$ cat src/rtl/dmem_arbiter.sv
`default_nettype none
// +--------------------------------------------------------------------------+
// | Module  : dmem_arbiter                                                   |
// | Purpose : Two-requester arbiter/sequencer for a single-port 16x32 data   |
// |           memory. Each granted transaction latches its command, drives   |
// |           one memory access cycle, then pulses done for one cycle.       |
// |           Ties are broken round robin.                                   |
// | Ports   : clk, rst          - clock, async active-high reset             |
// |           a_*/b_*           - requester A (CPU) / B (debug) handshake,   |
// |                               command, done pulse and load result        |
// |           mem_en/we/addr/wdata, mem_rdata - memory access interface      |
// |           busy              - high while a transaction is in flight      |
// | Revision: 1.0 - initial release                                          |
// +--------------------------------------------------------------------------+
module dmem_arbiter #(
  parameter int ADDR_W = 4,
  parameter int DATA_W = 32
) (
  input  logic              clk,
  input  logic              rst,
  input  logic              a_req,
  input  logic              a_we,
  input  logic [ADDR_W-1:0] a_addr,
  input  logic [DATA_W-1:0] a_wdata,
  output logic              a_done,
  output logic [DATA_W-1:0] a_rdata,
  input  logic              b_req,
  input  logic              b_we,
  input  logic [ADDR_W-1:0] b_addr,
  input  logic [DATA_W-1:0] b_wdata,
  output logic              b_done,
  output logic [DATA_W-1:0] b_rdata,
  output logic              mem_en,
  output logic              mem_we,
  output logic [ADDR_W-1:0] mem_addr,
  output logic [DATA_W-1:0] mem_wdata,
  input  logic [DATA_W-1:0] mem_rdata,
  output logic              busy
);

  typedef enum logic [1:0] {
    S_IDLE   = 2'd0,
    S_ACCESS = 2'd1,
    S_RESP   = 2'd2
  } state_t;

  localparam logic c_GNT_A = 1'b0;
  localparam logic c_GNT_B = 1'b1;

  state_t            r_state;
  logic              r_last_gnt;
  logic              r_gnt;
  logic              r_we;
  logic [ADDR_W-1:0] r_addr;
  logic [DATA_W-1:0] r_wdata;
  logic              r_mem_en;
  logic              r_mem_we;
  logic              r_a_done;
  logic              r_b_done;
  logic [DATA_W-1:0] r_a_rdata;
  logic [DATA_W-1:0] r_b_rdata;
  logic              r_busy;

  logic              w_pick_b;
  logic              w_we;
  logic [ADDR_W-1:0] w_addr;
  logic [DATA_W-1:0] w_wdata;

  // B wins when it is the only requester, or when both request and A was
  // the most recent grant.
  always_comb begin
    w_pick_b = b_req & (~a_req | (r_last_gnt == c_GNT_A));
    w_we     = w_pick_b ? b_we    : a_we;
    w_addr   = w_pick_b ? b_addr  : a_addr;
    w_wdata  = w_pick_b ? b_wdata : a_wdata;
  end

  always_ff @(posedge clk or posedge rst) begin
    if (rst) begin
      r_state    <= S_IDLE;
      r_last_gnt <= c_GNT_B;
      r_gnt      <= c_GNT_A;
      r_we       <= 1'b0;
      r_addr     <= '0;
      r_wdata    <= '0;
      r_mem_en   <= 1'b0;
      r_mem_we   <= 1'b0;
      r_a_done   <= 1'b0;
      r_b_done   <= 1'b0;
      r_a_rdata  <= '0;
      r_b_rdata  <= '0;
      r_busy     <= 1'b0;
    end else begin
      case (r_state)
        S_IDLE: begin
          if (a_req | b_req) begin
            // The command is captured here only; later input changes are
            // invisible to the transaction in flight.
            r_gnt    <= w_pick_b;
            r_we     <= w_we;
            r_addr   <= w_addr;
            r_wdata  <= w_wdata;
            r_mem_en <= 1'b1;
            r_mem_we <= w_we;
            r_busy   <= 1'b1;
            r_state  <= S_ACCESS;
          end
        end
        S_ACCESS: begin
          if (!r_we) begin
            if (r_gnt == c_GNT_B) begin
              r_b_rdata <= mem_rdata;
            end else begin
              r_a_rdata <= mem_rdata;
            end
          end
          r_mem_en   <= 1'b0;
          r_mem_we   <= 1'b0;
          r_a_done   <= (r_gnt == c_GNT_A);
          r_b_done   <= (r_gnt == c_GNT_B);
          r_last_gnt <= r_gnt;
          r_state    <= S_RESP;
        end
        S_RESP: begin
          r_a_done <= 1'b0;
          r_b_done <= 1'b0;
          r_busy   <= 1'b0;
          r_state  <= S_IDLE;
        end
        default: begin
          r_mem_en <= 1'b0;
          r_mem_we <= 1'b0;
          r_a_done <= 1'b0;
          r_b_done <= 1'b0;
          r_busy   <= 1'b0;
          r_state  <= S_IDLE;
        end
      endcase
    end
  end

  // Address and write data come straight from the latched command, so they
  // hold their last values outside the access cycle.
  assign mem_addr  = r_addr;
  assign mem_wdata = r_wdata;
  assign mem_en    = r_mem_en;
  assign mem_we    = r_mem_we;
  assign a_done    = r_a_done;
  assign b_done    = r_b_done;
  assign a_rdata   = r_a_rdata;
  assign b_rdata   = r_b_rdata;
  assign busy      = r_busy;

endmodule
`default_nettype wire

$ cat config.mk
export PLATFORM = ihp-sg13g2
export DESIGN_NAME = dmem_arbiter
export DESIGN_NICKNAME = d
export VERILOG_FILES = /design/src/rtl/dmem_arbiter.sv
export SDC_FILE = /design/constraint.sdc
export NUM_CORES = 1
export LEC_CHECK = 0
export BUFFER_PORTS_ARGS = -buffer_cell sg13g2_buf_2
export CAP_MARGIN = 10
export CELL_PAD_IN_SITES_DETAIL_PLACEMENT = 1
export CELL_PAD_IN_SITES_GLOBAL_PLACEMENT = 1
export CORE_ASPECT_RATIO = 1.1
export CORE_MARGIN = 22
export CORE_UTILIZATION = 43
export DETAILED_ROUTE_END_ITERATION = 7
export PLACE_DENSITY = 0.91
export SLEW_MARGIN = 10
export SYNTH_ARGS = -nofsm -noshare
export SYNTH_HDL_FRONTEND = slang
export SYNTH_SLANG_ARGS = --single-unit
export TNS_END_PERCENT = 5
$ cat constraint.sdc
create_clock -name clk -period 7.58 [get_ports clk]
set_input_delay 1.516 -clock clk [delete_from_list [all_inputs] [get_ports clk]]
set_output_delay 1.516 -clock clk [all_outputs]
set_load 0.005 [all_outputs]
$ cat ihp-sg13g2_excerpts/config.mk
# From ihp-sg13g2/config.mk (excerpt)
# The design's config.mk overrides what is set with ?=.
export DONT_USE_CELLS += \
sg13g2_lgcp_1 \
sg13g2_sighold \
sg13g2_slgcp_1 \
sg13g2_dfrbp_2
export MIN_ROUTING_LAYER    ?= Metal2
export MAX_ROUTING_LAYER    ?= Metal5
$ cat ihp-sg13g2_excerpts/tech.lef
# From ihp-sg13g2/lef/sg13g2_tech.lef (excerpt)
LAYER Metal2
  TYPE ROUTING ;
  DIRECTION VERTICAL ;
  PITCH 0.48 ;
  WIDTH 0.20 ;
END Metal2
LAYER Metal3
  TYPE ROUTING ;
  DIRECTION HORIZONTAL ;
  PITCH 0.42 ;
  WIDTH 0.20 ;
END Metal3
LAYER Metal4
  TYPE ROUTING ;
  DIRECTION VERTICAL ;
  PITCH 0.48 ;
  WIDTH 0.20 ;
END Metal4
LAYER Metal5
  TYPE ROUTING ;
  DIRECTION HORIZONTAL ;
  PITCH 0.42 ;
  WIDTH 0.20 ;
END Metal5
# From ihp-sg13g2/lef/sg13g2_stdcell.lef (excerpt)
SITE CoreSite
  CLASS CORE ;
  SIZE 0.48 BY 3.78 ;
END CoreSite
$ cat ihp-sg13g2_excerpts/setRC.tcl
# From ihp-sg13g2/setRC.tcl (excerpt)
# Resistance in kohm and capacitance in pF, per um of wire. Final timing uses extracted values instead.
set_layer_rc -layer Metal2 -resistance 2.53519E-03 -capacitance 1.69121E-04
set_layer_rc -layer Metal3 -resistance 1.54329E-03 -capacitance 1.82832E-04
set_layer_rc -layer Metal4 -resistance 6.31424E-04 -capacitance 1.66454E-04
set_layer_rc -layer Metal5 -resistance 6.84051E-04 -capacitance 8.57431E-05
set_wire_rc -signal -resistance 2.07259E-03 -capacitance 1.73072E-04
set_wire_rc -clock -resistance 2.48603E-03 -capacitance 1.44812E-04
$ cat ihp-sg13g2_excerpts/cells.lib
/* Parts of the Liberty data used for synthesis and timing (excerpt, values as in the source).
   Cells: for some kinds of gate, the type with the most total area after synthesis of the first
   run. It also covers part of the worst setup path after synthesis of the first run. Delay tables
   are given for some arcs of that path, cut to the rows and columns near its slews and loads. Where
   several tables fit an arc's edges, the slowest sets its delay; tables that set no delay on this
   path are left out. Further tables are examples, with their first few index points only. Other
   cells, attributes and tables are omitted. */
/* ihp-sg13g2/lib/sg13g2_stdcell_typ_1p20V_25C.lib */
library (sg13g2_stdcell_typ_1p20V_25C) {
  delay_model : table_lookup;
  capacitive_load_unit (1,pf);
  leakage_power_unit : "1pW";
  time_unit : "1ns";
  voltage_unit : "1V";
  nom_temperature : 25;
  nom_voltage : 1.2;
  operating_conditions (sg13g2_stdcell_typ_1p20V_25C) {
    process : 1;
    temperature : 25;
    voltage : 1.2;
  }
  lu_table_template (TIMING_DELAY_7x7ds1) {
    variable_1 : input_net_transition;
    variable_2 : total_output_net_capacitance;
  }
  power_lut_template (passive_POWER_7x1ds1) {
    variable_1 : input_transition_time;
  }
  cell (sg13g2_a221oi_1) {
    area : 14.5152;
    cell_leakage_power : 157.856;
    pin (Y) {
      direction : "output";
      function : "!((A1*A2)+(B1*B2)+C1)";
      timing () {
        related_pin : "B2";
        timing_sense : negative_unate;
        timing_type : combinational;
        when : "(A1 * !A2 * B1 * !C1)";
        cell_rise (TIMING_DELAY_7x7ds1) {
          index_1 ("0.0186, 0.0966, 0.174");
          index_2 ("0.001, 0.0234, 0.039");
          values ( \
            "0.107336, 0.3069, 0.444153", \
            "0.136267, 0.33759, 0.475176", \
            "0.157489, 0.364341, 0.502094" \
          );
        }
      }
    }
    pin (A1) {
      direction : "input";
      capacitance : 0.00296655;
    }
    pin (A2) {
      direction : "input";
      capacitance : 0.00300247;
    }
    pin (B1) {
      direction : "input";
      capacitance : 0.00292453;
    }
    pin (B2) {
      direction : "input";
      capacitance : 0.00302059;
    }
    pin (C1) {
      direction : "input";
      capacitance : 0.0028559;
    }
  }
  cell (sg13g2_a22oi_1) {
    area : 10.8486;
    pin (Y) {
      direction : "output";
      function : "!((A1*A2)+(B1*B2))";
      timing () {
        related_pin : "B2";
        timing_sense : negative_unate;
        timing_type : combinational;
        when : "(A1 * !A2)";
        cell_fall (TIMING_DELAY_7x7ds1) {
          index_1 ("0.0966, 0.174, 0.3294");
          index_2 ("0.001, 0.0234");
          values ( \
            "0.0598503, 0.170419", \
            "0.0741788, 0.206527", \
            "0.0935818, 0.263053" \
          );
        }
      }
    }
    pin (A1) {
      direction : "input";
      capacitance : 0.00310361;
    }
    pin (A2) {
      direction : "input";
      capacitance : 0.00309569;
    }
    pin (B1) {
      direction : "input";
      capacitance : 0.00303787;
    }
    pin (B2) {
      direction : "input";
      capacitance : 0.00301539;
    }
  }
  cell (sg13g2_and2_1) {
    area : 9.072;
    pin (X) {
      direction : "output";
      function : "(A*B)";
      timing () {
        related_pin : "A";
        timing_sense : positive_unate;
        timing_type : combinational;
        cell_fall (TIMING_DELAY_7x7ds1) {
          index_1 ("0.0186, 0.0966");
          index_2 ("0.001, 0.0234");
          values ( \
            "0.0563805, 0.112298", \
            "0.0899375, 0.147249" \
          );
        }
      }
    }
    pin (A) {
      direction : "input";
      capacitance : 0.00254256;
    }
    pin (B) {
      direction : "input";
      capacitance : 0.00253612;
    }
  }
  cell (sg13g2_buf_1) {
    area : 7.2576;
    pin (X) {
      direction : "output";
      function : "A";
      timing () {
        related_pin : "A";
        timing_sense : positive_unate;
        timing_type : combinational;
        cell_fall (TIMING_DELAY_7x7ds1) {
          index_1 ("0.0186, 0.0966, 0.174");
          index_2 ("0.001, 0.0234, 0.039");
          values ( \
            "0.0526983, 0.107891, 0.142774", \
            "0.0854813, 0.142136, 0.177085", \
            "0.105421, 0.163464, 0.198522" \
          );
        }
      }
    }
    pin (A) {
      direction : "input";
      capacitance : 0.00226339;
    }
  }
  cell (sg13g2_buf_2) {
    area : 9.072;
    pin (X) {
      direction : "output";
      function : "A";
      timing () {
        related_pin : "A";
        timing_sense : positive_unate;
        timing_type : combinational;
        cell_fall (TIMING_DELAY_7x7ds1) {
          index_1 ("0.0186, 0.0966");
          index_2 ("0.001, 0.0468, 0.078");
          values ( \
            "0.0610477, 0.122568, 0.157706", \
            "0.0973287, 0.160149, 0.195372" \
          );
        }
      }
    }
    pin (A) {
      direction : "input";
      capacitance : 0.00261926;
    }
  }
  cell (sg13g2_dfrbpq_1) {
    area : 48.9888;
    cell_leakage_power : 510.516;
    pin (Q) {
      direction : "output";
      function : "IQ";
    }
    pin (CLK) {
      direction : "input";
      capacitance : 0.00276968;
      internal_power () {
        rise_power (passive_POWER_7x1ds1) {
          index_1 ("0.0186, 0.0966");
          values ( \
            "0.0110468, 0.0106605" \
          );
        }
      }
    }
    pin (D) {
      direction : "input";
      capacitance : 0.00141962;
    }
    pin (RESET_B) {
      direction : "input";
      capacitance : 0.00508666;
    }
    ff (IQ,IQN) {
      clear : "RESET_B'";
      clocked_on : "CLK";
      next_state : "D";
    }
  }
  cell (sg13g2_mux2_1) {
    area : 18.144;
    cell_leakage_power : 246.339;
    pin (X) {
      direction : "output";
      function : "(!S*A0)+(S*A1)";
    }
    pin (A0) {
      direction : "input";
      capacitance : 0.00278055;
    }
    pin (A1) {
      direction : "input";
      capacitance : 0.00288461;
    }
    pin (S) {
      direction : "input";
      capacitance : 0.00505031;
    }
  }
}
# Cells and area after synthesis of the first run, for the excerpt's cell types
# synth_cells_by_type
cell_type	n	area_um2
dfrbpq_1	110	5388.8
mux2_1	60	1088.6
a221oi_1	39	566.1
a22oi_1	37	401.4
and2_1	37	335.7
buf_1	24	174.2
buf_2	9	81.6
types not in the excerpt (15)	117	1110.4
all cells	433	9146.8

# Cell delays on the worst setup path before layout of the first run
# No wires, ideal clock.
# synth_path_start
path_type	in2reg
port_arrival_ns	1.5160
# synth_arcs
cell_type	pins	edges	in_slew_ns	fanout	load_cap_pF	cell_delay_ns
buf_1	A to X	fall to fall	0.0000	4	0.0101	0.0672
buf_2	A to X	fall to fall	0.0405	10	0.0248	0.1034
buf_1	A to X	fall to fall	0.0506	10	0.0254	0.1264
and2_1	A to X	fall to fall	0.0860	1	0.0030	0.0904
a221oi_1	B2 to Y	fall to rise	0.0226	1	0.0031	0.1274
a22oi_1	B2 to Y	rise to fall	0.1095	1	0.0014	0.0644
# synth_capture
t_arrival_ns	2.0951
required_ns	7.4500
setup_slack_ns	5.3549

==> results.md, run 1 <==
- Status: finished with violations
- Failing checks: fanout limit
- MaxCap Viol Count: 0
- Iteration-0 DRC Markers: 206
- Final Hold Viols: 0
- Sw Share: 24.4%
- Gr ovfl total: 0
- Pins over their fanout limit: 1
- Fillers: 1340
- Die X-Extent: 183 um
- Post-synthesis sequential area ratio: 58.9%
- Layout area overhead: 29.7%
- Antenna cells: 0
- Mapped cell area: 0.00915 mm^2
- Crit Path Max Fanout: 8
- Max-slew headroom: 89.3%
- Arrival time worst endpoint: 2.70 ns
- P_sw: 593 uW
- First-pass GRT wire length: 37.6 mm
- Vias in the first global route: 4799
- Drt total wl: 25.2 mm
- Initial antenna violation count: 0
- Layout Cells excl Fill: 694
- Mapped Cells: 433
- Post-route core utilization: 56.6%
- Simple-gate share of the synthesized area: 5.40%
- Vias/cell: 6.15
- Hold-fix buffers, CTS: 0
- Routed len/inst: 36.3 um
- CTS Buf Count: 17
- Reg clk slew, reported paths: 0.03 ns
- Final setup TNS: 0 ns
- Worst-Margin Slew: 0.269 ns
- Largest net degree at the start of global routing: 17
- Cts repair resizes: 0
- Hold Crit Start: mem_en
- Worst min path class: reg2reg
- Final Critical Period: 2.58 ns
- Pleak: 0.592 uW
- Core area: 0.0210 mm^2
- Cell accounting for the most synthesized area: dfrbpq_1
- Total track usage: 9.40%
- Critical path capture point type: asynchronous set/reset pin
- Placed Cells incl. Taps: 675
- Final net count: 804
- Setup-failing EPs final: 0
- FF-to-FF Start: r_state[1]
- FMAX: 388 MHz
- Tapcells: 0
- Largest family of logic cells by synthesized area: compound AO/OA/AOI/OAI gates
- Die boundary height: 197 um
- Max rail drop VDD: 0.00194 V
- Post-synthesis mux area share: 12.8%
- Avg Cell Area, Syn: 21.1 um^2
- Fin crit share: 34.0%
- Synth Flop Type: dfrbpq_1
- Area contributors post-synth: dfrbpq_1, mux2_1, a221oi_1
- Depth of the worst hold-timing path: 2
- Root Buffer Master: buf_8
- Yosys top cell area share: 58.9%
- Setup CP Type: in2async
- Worst-skew pair later-pin latency: 0.30 ns
- Hold WS: 0.294 ns
- Die area: 0.0361 mm^2
- # H-tree levels: 4
- DRT Pass-1 Iters: 4
- DP Wirelength: 20.7 mm
- CTS sink cnt: 110
- Synth warnings: 1
- Power density cells: 205 mW/mm^2
- Crit path launch type: input pin
- IO Pins: 215
- Setup Skew: 0.00384 ns
- Slew Viols, Final: 0
- Port Buf Inserts: 214
- Hold EP: mem_en
- Internal: 1840 uW
- FF+latch count, synth: 110
- Setup crit start: rst
- RSZ-0062 raised after global routing: no
- Yosys cell types: 22
- Syn Nets: 543
- Most common cell after layout, fill and taps aside: buf_2
- Compound-Gate Fraction of Synth Area: 14.8%
- Vias: 4265
- Most frequent cells in the layout: buf_2, dfrbpq_1, buf_1
- Clock share of power: 19.7%
- Row count: 40
- Starting Density: 43.6%
- Share of layout cells above drive strength 1: 34.4%
- Routed Antenna Nets: 0
- Reg2reg setup slack: 5.96 ns
- Worst reg2reg path depth: 6
- Worst EP required: 7.70 ns
- Gpl congestion: 0.638
- Reg power frac: 53.2%
- DR DRC count: 0
- R2r endpoint: b_rdata[11]
- Post-CTS setup buffers: 0
- CTS tree: done
- Comb pwr share: 27.1%
- Post-synthesis xor/xnor area fraction: 0%
- CTS Buffer Depth: 2
==> Yosys cell counts, types with 3 or more instances <==
library cell,count
mux2_1,60
and2_1,37
buf_8,6
nand2_1,4
a21oi_1,3
mux2_2,4
buf_1,24
nand2b_1,4
buf_2,9
a22oi_1,37
o21ai_1,40
dfrbpq_1,110
a221oi_1,39
inv_1,46
==> power groups by stage <==
stage               Sequential (uW)  Clock (uW)  Combinational, uW
detailed placement             1300           0                663
global placement               1290           0                637
CTS                            1300         486                670
finish                         1300         480                659
global route                   1320         506                728
floorplan                      1280           0                348
==> critical path, stage by stage <==
cell	delay [ns]
buf_2	0.06
inv_1	0.10
buf_1	0.17
buf_1	0.21
buf_1	0.22
buf_1	0.20
buf_1	0.23
==> sequential cells by signal, summed over array words and instances, names as in the netlist, 2 cells and up <==
register / cells
a_rdata: 32
mem_addr: 4
b_rdata: 32
mem_wdata: 32
r_state: 2
==> logic make-up (layout without fill, tap and decap cells) <==
family	after synthesis	after routing
buf+inv	87	348
simple gates	53	53
flops	110	110
compound gates	119	119
mux	64	64
==> metal layers <==
layer / wire [um] / GRT usage [%] / part of all wire (%) / vias to the layer above
Metal1: - / - / - / 2164
Metal2: 12500 / 21.9 / 50 / 2034
Metal3: 12300 / 16.2 / 49 / 67
Metal4: 359 / 0.150 / 1.4 / 0
Metal5: 0 / 0 / 0 / -
==> per-stage QoR <==
stage               area, um^2  setup slack, ns  total power [uW]
floorplan                 9150             3.97              1620
global placement         11100             4.74              1920
detailed placement       11100             4.68              1960
CTS                      11900             4.99              2450
global route             11900             4.86              2550
finish                   11900             5.00              2430
==> final cells by class <==
class	instances	area, um^2	area share [%]
Clock buffer	17	749	6.32
Clock inverter	2	10.9	0.0918
Inverter	46	250	2.11
Multi-Input combinational cell	236	3020	25.5
Sequential cell	110	5390	45.4
Timing Repair Buffer	283	2440	20.6
==> how the worst max path moves through the flow <==
stage / slack, ns / end
2_1_floorplan: 3.97 / a_done
3_3_place_gp: 4.74 / mem_wdata[1]
3_5_place_dp: 4.68 / mem_wdata[2]
4_1_cts: 4.99 / mem_addr[2]
5_1_grt: 4.86 / mem_wdata[6]
6_report: 5.00 / mem_addr[2]
Power figures use the tool's default switching activity.
==> inputs of run 2 (changes only) <==
--- a/config.mk
+++ b/config.mk
@@ -11,9 +11,9 @@
 export CELL_PAD_IN_SITES_GLOBAL_PLACEMENT = 1
 export CORE_ASPECT_RATIO = 1.1
 export CORE_MARGIN = 22
-export CORE_UTILIZATION = 43
+export CORE_UTILIZATION = 36
 export DETAILED_ROUTE_END_ITERATION = 7
-export PLACE_DENSITY = 0.91
+export PLACE_DENSITY = 0.81
 export SLEW_MARGIN = 10
 export SYNTH_ARGS = -nofsm -noshare
 export SYNTH_HDL_FRONTEND = slang
==> constraint.sdc (replaced) <==
create_clock -name clk -period 2.1 [get_ports clk]
set_input_delay 0.42 -clock clk [delete_from_list [all_inputs] [get_ports clk]]
set_output_delay 0.42 -clock clk [all_outputs]
set_load 0.005 [all_outputs]
==> results.md, run 2 (synthesized netlist as in run 1, its figures left out) <==
- Status: finished with violations
- Failing checks: fanout limit
- Final Critical Period: 1.40 ns
- Buffers & Inverters on Critical Path: 1 (-6)
- Share of layout cells above drive strength 1: 35.1% (+0.61 points)
- CP cell instances: nand2b_2 -> nor3_2 -> buf_1 -> mux2_1
- Layout Cells excl Fill: 699 (+0.72%)
- Worst min path class: reg2reg
- Worst-Margin Slew: 0.372 ns (+0.103 ns)
- Port Buf Inserts: 214 (unchanged)
- Footprint of the multi-input gates: 0.00302 mm^2 (unchanged)
- Reg power frac: 52.9% (-0.3 points)
- MaxCap Viol Count: 0 (unchanged)
- Largest net degree at the start of global routing: 17 (unchanged)
- First-pass GRT wire length: 37.0 mm (-1.6%)
- Worst reg2reg path depth: 4 (-2)
- RSZ-0062 raised after global routing: no
- Cts repair resizes: 0 (unchanged)
- Routed len/inst: 35.7 um (-1.6%)
- CP max-delay cell: nor3_2
- Sw Share: 24.2% (-0.18 points)
- Max-slew headroom: 85.2% (-4.1 points)
- Final Hold Viols: 0 (unchanged)
- Layout area overhead: 30.4%
- Final net count: 809 (+0.62%)
- Antenna cells: 0 (unchanged)
- Total track usage: 8.05% (-1.3 points)
- Hold Crit Start: busy
- Root Buffer Master: buf_8
- Die area: 0.0414 mm^2 (+15%)
- Drt total wl: 25.0 mm (-0.87%)
- Setup Skew: 0.00858 ns (+0.00475 ns)
- Setup-failing EPs final: 0 (unchanged)
- Initial antenna violation count: 0 (unchanged)
- Row count: 44 (+10%)
- Max rail drop VDD: 0.00379 V (+95%)
- Die boundary height: 211 um (+7.2%)
- Worst-skew pair later-pin latency: 0.30 ns (about the same)
- Iteration-0 DRC Markers: 266 (+29%)
- Fin crit share: 66.7%
- Vias: 4273 (+0.19%)
- Critical path capture point type: flop
- Kind of cell adding the most delay to the critical path: simple AND/OR/NAND/NOR gates
- Crit path launch type: flop
- Internal: 6660 uW (+260%)
- Reg clk slew, reported paths: 0.03 ns (about the same)
- Hold-fix buffers, CTS: 0 (unchanged)
- Fillers: 1666 (+24%)
- DR DRC count: 0 (unchanged)
- Gr ovfl total: 0 (unchanged)
- Hold EP: busy
- Worst EP required: 2.28 ns (-5.42 ns)
- Grt peak-use layer: Metal2
- IO Pins: 215 (unchanged)
- Vias/cell: 6.11 (-0.53%)
- FF+latch area: 0.00539 mm^2 (unchanged)
- Gpl congestion: 0.637 (-0.19%)
- Crit Path Max Fanout: 8 (unchanged)
- CTS Buf Count: 17 (unchanged)
- Depth of the worst hold-timing path: 2 (unchanged)
- Reg2reg setup slack: 0.70 ns (-5.26 ns)
- Slowest cell delay on critical path: 0.32 ns (+0.09 ns)
- Final setup TNS: 0 ns (unchanged)
- Comb pwr share: 27.4% (+0.3 points)
- Tapcells: 0 (unchanged)
- CTS Buffer Depth: 2 (unchanged)
- Hold WS: 0.295 ns (+0.00147 ns)
- DP Wirelength: 20.9 mm (+0.77%)
- CTS sink cnt: 110 (unchanged)
- Routed Antenna Nets: 0 (unchanged)
- Pins over their fanout limit: 1 (unchanged)
- CTS tree: done
- Pleak: 0.856 uW (+45%)
- Power density cells: 736 mW/mm^2 (+260%)
- Post-CTS setup buffers: 0 (unchanged)
- GR Util Metal2: 19.0% (-2.9 points)
- Most frequent cells in the layout: buf_2, dfrbpq_1, buf_1
- Most common cell after layout, fill and taps aside: buf_2
- Global Route Metal3 Usage: 13.8% (-2.4 points)
- DRT Pass-1 Iters: 4 (unchanged)
- Core area: 0.0252 mm^2 (+20%)
- Starting Density: 36.3% (-7.4 points)
- FF-to-FF Start: r_state[1]
- Metal4 Use GR: 0% (-0.15 points)
- Placed Cells incl. Taps: 680 (+0.74%)
- Arrival time worst endpoint: 1.58 ns (-1.12 ns)
- Die X-Extent: 196 um (+7.1%)
- Total Power: 8780 uW (+260%)
- Slew Viols, Final: 0 (unchanged)
- # H-tree levels: 4 (unchanged)
- R2r endpoint: b_rdata[30]
- Setup CP Type: reg2reg
- FMAX: 714 MHz
- P_sw: 2120 uW (+260%)
- Clock share of power: 19.7% (about the same)
- Vias in the first global route: 4761 (-0.79%)
-- run 2: cell count changes in the layout (fill, tap and decap cells not counted), sizes merged --
cell / change
buf: +5
-- run 2: layout make-up --
| class | count | area share, % |
|---|---|---|
| Sequential cell | 110 | 45.2 |
| Clock inverter | 2 | 0.0913 |
| Multi-Input combinational cell | 236 | 25.3 |
| Inverter | 46 | 2.11 |
| Timing Repair Buffer | 288 | 21.0 |
| Clock buffer | 17 | 6.28 |
-- run 2: worst reg2reg max path: stages (launching register included) --
cell and delay (ns):
dfrbpq_1 0.24, nand2b_2 0.19, nor3_2 0.32, buf_1 0.31
mux2_1 0.22
-- run 2: through the flow --
stage               cell area [um^2]  utilization [%]  setup WS, ns
floorplan                       9150                -         0.509
global placement               11200             44.3         0.702
detailed placement             11200             44.3         0.558
CTS                            11900             47.3         0.665
global route                   11900             47.3         0.567
finish                         11900             47.3         0.698
-- run 2: power groups by stage --
stage	Combinational [uW]	Clock [uW]	Sequential [uW]
2_1_floorplan	1250	0	4590
3_3_place_gp	2330	0	4640
3_5_place_dp	2420	0	4680
4_1_cts	2440	1760	4670
5_1_grt	2630	1840	4740
6_report	2410	1730	4650
-- run 2: how the worst max path moves through the flow --
stage,from,to,slack [ns],cells past startpoint
global placement,b_req,mem_wdata[19],0.70,7
finish,r_state[1],b_rdata[30],0.70,4
global route,r_state[1],b_rdata[4],0.57,4
detailed placement,a_req,mem_wdata[4],0.56,6
CTS,r_state[1],b_rdata[2],0.66,4
floorplan,rst,a_done,0.51,1
-- run 2: routing by layer --
layer	part of all wire [%]	wire (um)
Metal3	49	12200
Metal5	0	0
Metal4	1.0	253
Metal2	50	12500
==> inputs of run 3 (changes only) <==
--- a/config.mk
+++ b/config.mk
@@ -11,9 +11,9 @@
 export CELL_PAD_IN_SITES_GLOBAL_PLACEMENT = 1
 export CORE_ASPECT_RATIO = 1.1
 export CORE_MARGIN = 22
-export CORE_UTILIZATION = 36
+export CORE_UTILIZATION = 40
 export DETAILED_ROUTE_END_ITERATION = 7
-export PLACE_DENSITY = 0.81
+export PLACE_DENSITY = 0.85
 export SLEW_MARGIN = 10
 export SYNTH_ARGS = -nofsm -noshare
 export SYNTH_HDL_FRONTEND = slang
==> constraint.sdc (replaced) <==
create_clock -name clk -period 1.4 [get_ports clk]
set_input_delay 0.28 -clock clk [delete_from_list [all_inputs] [get_ports clk]]
set_output_delay 0.28 -clock clk [all_outputs]
set_load 0.005 [all_outputs]
==> results.md, run 3 (synthesized netlist as in run 1, its figures left out) <==
- Status: finished with violations
- Failing checks: fanout limit
- Final setup TNS: 0 ns (unchanged)
- Total track usage: 9.11% (+1.1 points)
- Internal: 10000 uW (+51%)
- Worst EP required: 1.58 ns (-0.70 ns)
- Fillers: 1432 (-14%)
- Worst-Margin Slew: 0.239 ns (-0.132 ns)
- Kind of cell adding the most delay to the critical path: buffers and inverters
- Die boundary height: 203 um (-4.1%)
- Iteration-0 DRC Markers: 236 (-11%)
- Max rail drop VDD: 0.0103 V (+170%)
- FMAX: 831 MHz (+16%)
- Share of layout cells above drive strength 1: 35.8% (+0.71 points)
- Most frequent cells in the layout: buf_2, dfrbpq_1, buf_1
- Initial antenna violation count: 0 (unchanged)
- DRT Pass-1 Iters: 4 (unchanged)
- IO Pins: 215 (unchanged)
- Die area: 0.0381 mm^2 (-7.9%)
- Largest net degree at the start of global routing: 17 (unchanged)
- Row count: 41 (-6.8%)
- Power density cells: 1100 mW/mm^2 (+49%)
- MaxCap Viol Count: 0 (unchanged)
- Pins over their fanout limit: 1 (unchanged)
- Vias: 4429 (+3.7%)
- Gpl congestion: 0.615 (-3.5%)
- Placed Cells incl. Taps: 694 (+2.1%)
- Arrival time worst endpoint: 1.38 ns (-0.20 ns)
- Routed len/inst: 36.6 um (+2.3%)
- Critical path capture point type: flop
- Final Critical Period: 1.20 ns (-0.198 ns)
- Crit Path Max Fanout: 8 (unchanged)
- Final Hold Viols: 0 (unchanged)
- Most common cell after layout, fill and taps aside: buf_2
- Drt total wl: 26.1 mm (+4.4%)
- First-pass GRT wire length: 38.5 mm (+4.2%)
- Worst min path class: in2reg
- Setup Skew: 0.00572 ns (-0.00287 ns)
- CTS Buffer Depth: 2 (unchanged)
- Setup-failing EPs final: 0 (unchanged)
- Gr ovfl total: 0 (unchanged)
- Sw Share: 24.3% (+0.15 points)
- Crit path launch type: flop
- Buffers & Inverters on Critical Path: 2 (+1)
- Metal2 WL: 12.8 mm (+2.2%)
- Reg power frac: 52.8% (about the same)
- # H-tree levels: 4 (unchanged)
- Port Buf Inserts: 214 (unchanged)
- Final net count: 823 (+1.7%)
- Fin crit share: 86.0% (+19 points)
- Worst-skew pair later-pin latency: 0.30 ns (about the same)
- Post-CTS setup buffers: 0 (unchanged)
- Slew Viols, Final: 0 (unchanged)
- CP max-delay cell: dfrbpq_1
- Vias/cell: 6.21 (+1.6%)
- Root Buffer Master: buf_8
- Hold-fix buffers, CTS: 0 (unchanged)
- Layout area overhead: 32.0%
- Vias in the first global route: 4879 (+2.5%)
- Pleak: 0.666 uW (-22%)
- Clock share of power: 19.5% (-0.2 points)
- Slowest cell delay on critical path: 0.23 ns (-0.09 ns)
- Layout Cells excl Fill: 713 (+2.0%)
- DP Wirelength: 21.2 mm (+1.5%)
- Antenna cells: 0 (unchanged)
- RSZ-0062 raised after global routing: no
- Routed Antenna Nets: 0 (unchanged)
- Starting Density: 41.0% (+4.7 points)
- Max-slew headroom: 90.5% (+5.3 points)
- CTS tree: done
- CTS sink cnt: 110 (unchanged)
- Cts repair resizes: 0 (unchanged)
- Routed Metal3 length: 12.8 mm (+5.4%)
- P_sw: 3230 uW (+52%)
- Setup CP Type: reg2reg
- CP cell instances: nand2b_2 -> nor3_2 -> buf_8 -> buf_1 -> mux2_1
- Core area: 0.0223 mm^2 (-12%)
- Reg clk slew, reported paths: 0.03 ns (about the same)
- WL Metal4: 412 um (+63%)
- Die X-Extent: 188 um (-4.0%)
- Total Power: 13300 uW (+51%)
- Tapcells: 0 (unchanged)
- CTS Buf Count: 17 (unchanged)
- DR DRC count: 0 (unchanged)
- Comb pwr share: 27.7% (+0.3 points)
## run 3: cell types whose count changed in the layout (fill, tap and decap cells not counted)
cell | previous run | this run
inv_2 | 1 | 0
buf_1 | 69 | 73
buf_2 | 217 | 224
buf_8 | 2 | 3
inv_4 | 0 | 1
buf_4 | 1 | 3
## run 3: per-stage QoR
| step | util, % | setup slack [ns] | cell area, um^2 | hold WS (ns) |
|---|---|---|---|---|
| floorplan | - | 0.343 | 9150 | 0.270 |
| global placement | 50.7 | 0.253 | 11300 | 0.286 |
| detailed placement | 50.7 | 0.209 | 11300 | 0.294 |
| CTS | 54.1 | 0.204 | 12100 | 0.147 |
| global route | 54.1 | 0.123 | 12100 | 0.152 |
| finish | 54.1 | 0.197 | 12100 | 0.166 |
## run 3: path summary, 6_finish.rpt
path	startpoint	end	slack (ns)	depth (start not counted)
setup reg to reg	r_state[1]	a_rdata[16]	0.20	5
min in group asynchronous	rst	a_rdata[19]	0.22	2
hold / removal	a_wdata[25]	mem_wdata[25]	0.17	3
max in group asynchronous	rst	mem_addr[3]	0.67	5
setup / recovery	r_state[1]	a_rdata[16]	0.20	5
hold reg to reg	mem_wdata[29]	mem_wdata[29]	0.30	2
## run 3: per-layer routing
layer	global-route usage, %	share of wire, %	up-vias
Metal1	-	-	2206
Metal2	21.4	49	2150
Metal3	15.6	49	73
Metal4	0	1.6	0
Metal5	0	0	-
## run 3: area by class of cell
type	count	area [um^2]	area share [%]
Clock buffer	17	749	6.20
Clock inverter	2	10.9	0.0901
Inverter	46	256	2.12
Multi-Input combinational cell	236	3020	25.0
Sequential cell	110	5390	44.6
Timing Repair Buffer	302	2650	22.0
## run 3: worst register-to-register path: stages, from the launching register on
cell and delay, ns:
dfrbpq_1 0.23, nand2b_2 0.19, nor3_2 0.11, buf_8 0.12
buf_1 0.22, mux2_1 0.23
## run 3: power by group through the flow
stage	sequential, uW	clock (uW)	combinational [uW]
2_1_floorplan	6880	0	1880
3_3_place_gp	6970	0	3520
3_5_place_dp	7010	0	3700
4_1_cts	7010	2640	3740
5_1_grt	7120	2750	4050
6_report	7000	2590	3670
